File: src/rtl/count_step_monitor_pkg.sv
// Shared definitions for the counter step monitor: state encodings,
// direction encodings, count width and the next-value prediction.
package count_step_monitor_pkg;

  // Width of the counter under check, common with the counter itself.
  localparam int CNT_W = 3;

  // Counter direction encodings as seen on the mode input.
  localparam logic MODE_UP = 1'b0;
  localparam logic MODE_DN = 1'b1;

  // Monitor FSM states; encoding is visible on the state output.
  typedef enum logic [1:0] {
    PRIME  = 2'd0,
    TRACK  = 2'd1,
    RESYNC = 2'd2,
    ALARM  = 2'd3
  } state_t;

  // Value the counter must show this cycle, given what drove it last cycle.
  // A load wins over counting; counting wraps modulo 2^CNT_W.
  function automatic logic [CNT_W-1:0] next_exp(
    input logic [CNT_W-1:0] prev_count,
    input logic             prev_mode,
    input logic             prev_set,
    input logic [CNT_W-1:0] prev_setnum
  );
    logic [CNT_W-1:0] val;
    if (prev_set)                val = prev_setnum;
    else if (prev_mode == MODE_UP) val = prev_count + CNT_W'(1);
    else                         val = prev_count - CNT_W'(1);
    return val;
  endfunction

endpackage

File: src/rtl/count_step_monitor_sat_counter.sv
// W-bit saturating event counter. Sticks at all-ones, holds while frozen,
// clears synchronously.
module sat_counter #(
  parameter int W = 8
) (
  input  logic         clk_i,
  input  logic         clr_i,
  input  logic         inc_i,
  input  logic         freeze_i,
  output logic [W-1:0] cnt_o
);

  logic [W-1:0] cnt_q;

  // Count increments unless frozen or already saturated.
  always_ff @(posedge clk_i) begin
    if (clr_i) begin
      cnt_q <= '0;
    end else if (inc_i && !freeze_i && (cnt_q != {W{1'b1}})) begin
      cnt_q <= cnt_q + W'(1);
    end
  end

  assign cnt_o = cnt_q;

endmodule

File: src/rtl/count_step_monitor.sv
// Step checker for a 3-bit up/down/loadable counter. Predicts each count
// from the previous cycle's count and controls, flags wraps and illegal
// steps with one-cycle pulses, keeps event counters, and latches an alarm
// once the error count reaches ERR_LIMIT.
//
// Handshake: none. The monitor samples count/mode/set/setnum on every
// rising edge unconditionally; all outputs are registered and describe the
// edge that sampled the offending or wrapping count (1-cycle latency).
module count_step_monitor
  import count_step_monitor_pkg::*;
#(
  parameter int WCNT      = 8,
  parameter int ERR_LIMIT = 4
) (
  input  logic             clk,
  input  logic             clr,
  input  logic [CNT_W-1:0] count,
  input  logic             mode,
  input  logic             set,
  input  logic [CNT_W-1:0] setnum,
  output logic             wrap_up,
  output logic             wrap_dn,
  output logic             step_err,
  output logic [CNT_W-1:0] bad_val,
  output logic [CNT_W-1:0] exp_val,
  output logic [WCNT-1:0]  wrap_cnt,
  output logic [WCNT-1:0]  err_cnt,
  output logic             alarm,
  output logic [1:0]       state
);

  localparam logic [WCNT:0]    LIMIT = ERR_LIMIT[WCNT:0];
  localparam logic [CNT_W-1:0] TOP   = {CNT_W{1'b1}};

  state_t           state_q;
  logic [CNT_W-1:0] prev_count_q, prev_setnum_q;
  logic             prev_mode_q, prev_set_q;
  logic             wrap_up_q, wrap_dn_q, step_err_q, alarm_q;
  logic [CNT_W-1:0] bad_val_q, exp_val_q;

  logic [CNT_W-1:0] exp_w;
  logic             tracking, match, is_wrap_up, is_wrap_dn, err_hit, limit_hit;
  logic [WCNT:0]    err_plus;

  // Prediction and classification of the step sampled at this edge.
  always_comb begin
    exp_w      = next_exp(prev_count_q, prev_mode_q, prev_set_q, prev_setnum_q);
    tracking   = (state_q == TRACK);
    match      = (count == exp_w);
    // A load that lands on 0 or 7 is not a wrap, hence the !prev_set term.
    is_wrap_up = !prev_set_q && (prev_mode_q == MODE_UP) &&
                 (prev_count_q == TOP) && (count == '0);
    is_wrap_dn = !prev_set_q && (prev_mode_q == MODE_DN) &&
                 (prev_count_q == '0) && (count == TOP);
    err_hit    = tracking && !match;
    err_plus   = {1'b0, err_cnt} + (WCNT + 1)'(1);
    limit_hit  = (err_plus == LIMIT);
  end

  sat_counter #(.W(WCNT)) u_wrap_cnt (
    .clk_i    (clk),
    .clr_i    (clr),
    .inc_i    (tracking && match && (is_wrap_up || is_wrap_dn)),
    .freeze_i (state_q == ALARM),
    .cnt_o    (wrap_cnt)
  );

  sat_counter #(.W(WCNT)) u_err_cnt (
    .clk_i    (clk),
    .clr_i    (clr),
    .inc_i    (err_hit),
    .freeze_i (state_q == ALARM),
    .cnt_o    (err_cnt)
  );

  // Monitor FSM: input capture, step check, registered pulses and alarm.
  always_ff @(posedge clk) begin
    if (clr) begin
      state_q       <= PRIME;
      prev_count_q  <= '0;
      prev_mode_q   <= 1'b0;
      prev_set_q    <= 1'b0;
      prev_setnum_q <= '0;
      wrap_up_q     <= 1'b0;
      wrap_dn_q     <= 1'b0;
      step_err_q    <= 1'b0;
      bad_val_q     <= '0;
      exp_val_q     <= '0;
      alarm_q       <= 1'b0;
    end else begin
      // Inputs are captured in every state so RESYNC and PRIME re-anchor.
      prev_count_q  <= count;
      prev_mode_q   <= mode;
      prev_set_q    <= set;
      prev_setnum_q <= setnum;
      wrap_up_q     <= 1'b0;
      wrap_dn_q     <= 1'b0;
      step_err_q    <= 1'b0;
      case (state_q)
        PRIME:  state_q <= TRACK;
        RESYNC: state_q <= TRACK;
        TRACK: begin
          if (match) begin
            wrap_up_q <= is_wrap_up;
            wrap_dn_q <= is_wrap_dn;
          end else begin
            step_err_q <= 1'b1;
            bad_val_q  <= count;
            exp_val_q  <= exp_w;
            if (limit_hit) begin
              state_q <= ALARM;
              alarm_q <= 1'b1;
            end else begin
              state_q <= RESYNC;
            end
          end
        end
        ALARM:   state_q <= ALARM;
        default: state_q <= PRIME;
      endcase
    end
  end

  assign wrap_up  = wrap_up_q;
  assign wrap_dn  = wrap_dn_q;
  assign step_err = step_err_q;
  assign bad_val  = bad_val_q;
  assign exp_val  = exp_val_q;
  assign alarm    = alarm_q;
  assign state    = state_q;

endmodule

File: config.mk
export PLATFORM = ihp-sg13g2
export DESIGN_NAME = count_step_monitor
export DESIGN_NICKNAME = d
export VERILOG_FILES = /design/src/rtl/count_step_monitor_pkg.sv /design/src/rtl/count_step_monitor_sat_counter.sv /design/src/rtl/count_step_monitor.sv
export SDC_FILE = /design/constraint.sdc
export NUM_CORES = 1
export LEC_CHECK = 0
export BUFFER_PORTS_ARGS = -buffer_cell sg13g2_buf_4
export CAP_MARGIN = 15
export CORE_MARGIN = 24
export CORE_UTILIZATION = 35
export CTS_BUF_LIST = sg13g2_buf_4 sg13g2_buf_8
export DETAILED_ROUTE_END_ITERATION = 7
export PLACE_DENSITY_LB_ADDON = 0.1
export SYNTH_ARGS = -nofsm -noshare
export SYNTH_HDL_FRONTEND = slang
export SYNTH_SLANG_ARGS = --single-unit
export TNS_END_PERCENT = 30
File: constraint.sdc
create_clock -name clk -period 1.6 [get_ports clk]
set_clock_uncertainty 0.05 [all_clocks]
set_input_delay 0.16 -clock clk [delete_from_list [all_inputs] [get_ports clk]]
set_output_delay 0.16 -clock clk [all_outputs]
set_load 0.02 [all_outputs]
==> results of run 1 <==
through the flow:
stage,hold WS [ps],util (%),area (µm²),cells
floorplan,200.0,-,3603,222
global placement,241.4,44.53,4101,262
detailed placement,251.9,44.53,4101,262
CTS,16.21,46.19,4253,275
global route,3.070,46.19,4253,275
finish,32.45,46.19,4253,275
routing by layer:
layer	share of wire [%]	GRT usage, %	up-vias
Metal1	-	-	794
Metal3	46	6.394	12
Metal4	0.99	0	0
Metal5	0	0	-
Metal2	53	10.07	607
state kept, by name (all words and copies together), names as in the netlist, 2 cells and up:
name              count
u_err_cnt.cnt_o       8
prev_count_q          3
prev_setnum_q         3
state                 2
bad_val               3
u_wrap_cnt.cnt_o      8
exp_val               3
worst register-to-register path: stages (launching register included):
cell	delay, ps
dfrbpq_1	240
or2_2	150
mux2_1	140
a21o_1	130
a221oi_1	140
buf_1	180
buf_1	120
nor3_1	60
mux2_1	130
worst max path at each step:
stage	cells past startpoint	startpoint	end	slack, ps
after floorplan	9	prev_set_q	wrap_dn	260
after global placement	8	prev_mode_q	u_err_cnt.cnt_o[1]	180
after detailed placement	8	prev_set_q	u_err_cnt.cnt_o[1]	160
after CTS	8	prev_set_q	u_err_cnt.cnt_o[1]	150
after global routing	8	prev_mode_q	u_err_cnt.cnt_o[1]	20
final	8	prev_set_q	u_err_cnt.cnt_o[1]	160
logic make-up after synthesis:
group,after synthesis
multiplexers,14
XOR/XNOR,10
AND/OR/NAND/NOR,91
buffers and inverters,18
other,1
flip-flops,36
AO/OA/AOI/OAI,17
cells in the final DEF (no fill, tap or decap), types with 2 or more instances in the layout:
cell type,instances
nor2_2,2
nor2b_1,21
nor4_1,3
buf_4,46
o21ai_1,3
mux2_1,14
and3_1,2
nor3_1,9
nor2b_2,3
nand2_1,8
buf_1,12
nand2b_1,2
xnor2_1,4
xor2_1,6
nand3_1,3
dfrbpq_1,36
a21oi_1,10
a21o_1,2
or3_1,2
nor2_1,21
nand3b_1,2
tiehi,36
a221oi_1,2
and2_1,6
nand4_1,5
inv_1,13
area by class of cell:
cell class | instances | area, µm² | share of cell area (%)
sequential | 36 | 1764 | 41.47
clock inverter | 4 | 21.77 | 0.5119
multi-input combinational | 132 | 1403 | 32.98
timing repair buffer | 49 | 624.2 | 14.68
inverter | 9 | 48.99 | 1.152
tie | 36 | 261.3 | 6.143
clock buffer | 9 | 130.6 | 3.072
report_power, final:
part	internal, µW	total, µW	switching, µW
Sequential	1250	1270	15.8
Combinational	87.3	171	83.7
Clock	213	425	211
==> metrics, run 1 <==
outcome=finished, final reports clean; Initial Utilization=approximately 36%; largest net degree at the start of global routing=9; flop-to-flop setup slack=between 150 and 200 ps; Period minus WS final=between 1000 and 1500 ps; Yosys cell types=30; fin crit share=90.29%; crit-path cells=or2_2, mux2_1, a21o_1, a221oi_1, buf_1, buf_1, nor3_1, mux2_1; R2R Path Start=prev_set_q; Yosys warning count=1; number of global-route vias before repair=~1500; Max Freq=roughly 690 MHz; synthesized cell area=about 3300 µm²; synthesis-stage register bit count=36; mux contribution to synthesized area=under 10%; largest family of logic cells by synthesized area=simple AND/OR/NAND/NOR gates; Antenna diodes=0; max-slew headroom at the worst pin=about nine tenths; Worst path max stage delay=between 200 and 250 ps; initial antenna violation count=0; Fillers=572; Main synth FF type=dfrbpq_1; max_cap viols=0; setup violators final=0; dpl hpwl=between 4000 and 5000 µm; layout cell share with drive strength beyond 1=between 10% and 20%; first-pass GRT wire length=between 9000 and 10000 µm; Metal2 WL=3065 µm; Taps Inserted=0; total power=between 1500 and 2000 µW; Worst R2R Path Depth=8; Pre-antenna DRT Iters=4; Area contributors post-synth=dfrbpq_1, mux2_1, nor2b_1, nor2_1, a21oi_1; CTS Buf Count=9; sequential element share of the synthesized area=around 53%; critical path capture point type=flip-flop; Wirelength per Cell=20.92 µm; DRC=0; max-fanout violation count=0; post-DR vias/cell=about 5.1; Global Route Usage Sum=under 10%; Clock Latency Late Sink=around 230 ps; crit-path max FO=8; Max clock buf depth=2; Die H=between 100 and 150 µm; Fin Setup TNS=0 ps; Simple-Gate Fraction of Synth Area=~25%; RSZ-0062 raised after global routing=false; Post-synth top cells=dfrbpq_1, nor2_1, nor2b_1; Die ar.=approximately 21000 µm²; CP bufs+invs=2; Post-CTS Setup Bufs=0; Synth top area share=52.65%; slew at the pin closest to its max-slew limit=approximately 230 ps; vias=1413; grt ovf=0; Iter 0 DRT Violations=around 110; Crit Path Class=flip-flop to flip-flop; Top delay family on crit path=buffers and inverters; Worst EP arrival=roughly 1500 ps; Max Slew Vio Count=0; count leader, synth=dfrbpq_1; Core Box Area=around 9200 µm²; CP max stage cell=dfrbpq_1; IR drop worst, VDD=~2200 µV; WL Metal3=between 2000 and 3000 µm; chip width=145.8 µm; routed wl Metal4=between 50 and 60 µm; HP Class=primary input to flip-flop; CTS tree=built; P_leak=0.3265 µW; hold buffer count at cts=0; post-synthesis xor/xnor area fraction=around 4.3%; Routed Antenna Nets=0; port bufs=37; startpoint type of the worst setup path=flip-flop; r2r endpoint=u_err_cnt.cnt_o[1]; CTS root buffer=buf_4; # nets final=approximately 280; Compound-Gate Fraction of Synth Area=around 5.1%; cell area power density=438.8 nW/µm²; final hold vios=0; GP Congestion=about 0.5; area grow syn2layout=26.98%; Place WS=162.7 ps; Worst-path clk slew=about 40 ps; Detailed Route WL=~5800 µm; final worst setup slack=between 150 and 200 ps; post-synth top area cell=dfrbpq_1; synthesized instance count=187; # IOs=38; Worst EP required=1660 ps; Resize count post-CTS=0; synthesized area per cell=17.91 µm²; hold worst-path end=prev_setnum_q[2]; worst hold start=setnum[2]; clock sink count=36; Row Count=25; hold path cells=2; H-tree depth=3
(Power assumes the default switching activity.)
==> inputs of run 2 (changes only) <==
- PLACE_DENSITY: default -> 0.62
- PLACE_DENSITY_LB_ADDON: 0.1 -> default
==> metrics, run 2 (synthesis results as in run 1) <==
outcome=finished, final reports clean; fin crit share=89.31%; flop-to-flop setup slack=approximately 170 ps; final hold vios=0; R2R Path Start=prev_mode_q; hold path cells=2; CTS root buffer=buf_4; CP max stage cell=dfrbpq_1; Worst EP required=~1700 ps; max-slew headroom at the worst pin=about nine tenths; max_cap viols=0; Pre-antenna DRT Iters=4; largest net degree at the start of global routing=9; GP Congestion=~0.52; Max Freq=about 700 MHz; area post-placement=slightly above 4000 µm²; Core Box Area=about 9200 µm²; r2r endpoint=u_err_cnt.cnt_o[1]; Row Count=25; number of global-route vias before repair=approximately 1500; Antenna diodes=0; grt ovf=0; dpl hpwl=between 4000 and 5000 µm; Max Slew Vio Count=0; chip width=145.8 µm; post-DR vias/cell=roughly 5.0; critical path capture point type=flip-flop; CTS tree=built; layout cell share with drive strength beyond 1=about a fifth; setup violators final=0; initial antenna violation count=0; Crit Path Class=flip-flop to flip-flop; Worst path max stage delay=200 ps; Global Route Usage Sum=just over 4%; Routed Antenna Nets=0; hold worst-path end=prev_setnum_q[0]; first-pass GRT wire length=just over 9000 µm; area grow syn2layout=28.01%; commonest non-fill, non-tap cells in the layout=buf_4, dfrbpq_1, tiehi; startpoint type of the worst setup path=flip-flop; clock sink count=36; P_leak=around 0.33 µW; CP most frequent cell=mux2_1; vias=1368; Initial Utilization=between 30% and 40%; Period minus WS final=1429 ps; DRC=0; Fin Setup TNS=0 ps; # IOs=38; Die H=between 100 and 150 µm; cell area power density=438.4 nW/µm²; port bufs=37; worst hold start=setnum[0]; max-fanout violation count=0; Worst R2R Path Depth=8; IR drop worst, VDD=3913 µV; Worst-path clk slew=~40 ps; RSZ-0062 raised after global routing=false; H-tree depth=3; Taps Inserted=0; slew at the pin closest to its max-slew limit=216.6 ps; crit-path cells=nor2b_1, mux2_1, xnor2_1, a221oi_1, buf_2, buf_1, nor3_1, mux2_1; CTS Buf Count=9; Die ar.=approximately 21000 µm²; Fillers=between 500 and 600; most common cell after layout, fill and taps aside=buf_4; Max clock buf depth=2; Detailed Route WL=approximately 6000 µm; Wirelength per Cell=21.32 µm; Iter 0 DRT Violations=52; crit-path max FO=8; fin area=~4300 µm²; Clock Latency Late Sink=~230 ps; HP Class=primary input to flip-flop; # nets final=around 280; Worst EP arrival=~1500 ps
-- run 2: changes by cell type in the layout (fill, tap and decap cells not counted), sizes merged --
cell / delta
dlygate4sd3: +1
-- run 2: timing repair --
item                                    4_1_cts  5_1_grt
endpoints found under the setup margin        0        8
hold buffers                                  0        1
gates resized for setup                       0        1
setup buffers                                 0        1
endpoints found under the hold margin         0        1
-- run 2: cell type report --
cell class	instances	area, µm²	share of cell area [%]
Multi-Input combinational cell	132	1403	32.71
Inverter	9	48.99	1.143
Clock buffer	9	130.6	3.047
Sequential cell	36	1764	41.13
Tie cell	36	261.3	6.094
Timing Repair Buffer	50	658.6	15.36
Clock inverter	4	21.77	0.5078
-- run 2: stage by stage --
stage	hold WS (ps)	utilization, %	total power [µW]	cells	setup slack (ps)
floorplan	200.0	-	1402	222	259.0
global placement	240.6	44.45	1457	261	126.3
detailed placement	245.1	44.45	1459	261	128.5
CTS	13.35	46.11	1895	274	119.9
global route	0.01410	46.56	1964	276	44.42
finish	28.28	46.56	1880	276	171.0
-- run 2: worst max path at each step --
| stage | startpoint | to | slack (ps) | cells past startpoint |
|---|---|---|---|---|
| after floorplan | prev_set_q | wrap_dn | 260 | 9 |
| after global placement | prev_mode_q | bad_val[2] | 130 | 7 |
| after detailed placement | prev_mode_q | u_err_cnt.cnt_o[1] | 130 | 8 |
| after CTS | prev_set_q | u_err_cnt.cnt_o[1] | 120 | 8 |
| after global routing | prev_mode_q | u_err_cnt.cnt_o[3] | 40 | 7 |
| final | prev_mode_q | u_err_cnt.cnt_o[1] | 170 | 8 |
-- run 2: layer usage --
metal,track usage [%],wire [µm],vias to the layer above
Metal3,6.887,2747,8
Metal2,9.476,3094,567
Metal4,0,42,0
Metal5,0,0,-
Metal1,-,-,793
-- run 2: worst max-delay path, delay by kind of cell, from the launching register on --
family | cells | cell delay [ps]
mux | 2 | 340
buf+inv | 2 | 240
simple gates | 2 | 290
flops | 1 | 200
compound gates | 1 | 90
xor+xnor | 1 | 100
-- run 2: power by group --
group | internal (µW) | switching, µW | total, µW
Combinational | 94.8 | 85.0 | 180
Sequential | 1250 | 16.6 | 1270
Clock | 213 | 216 | 429
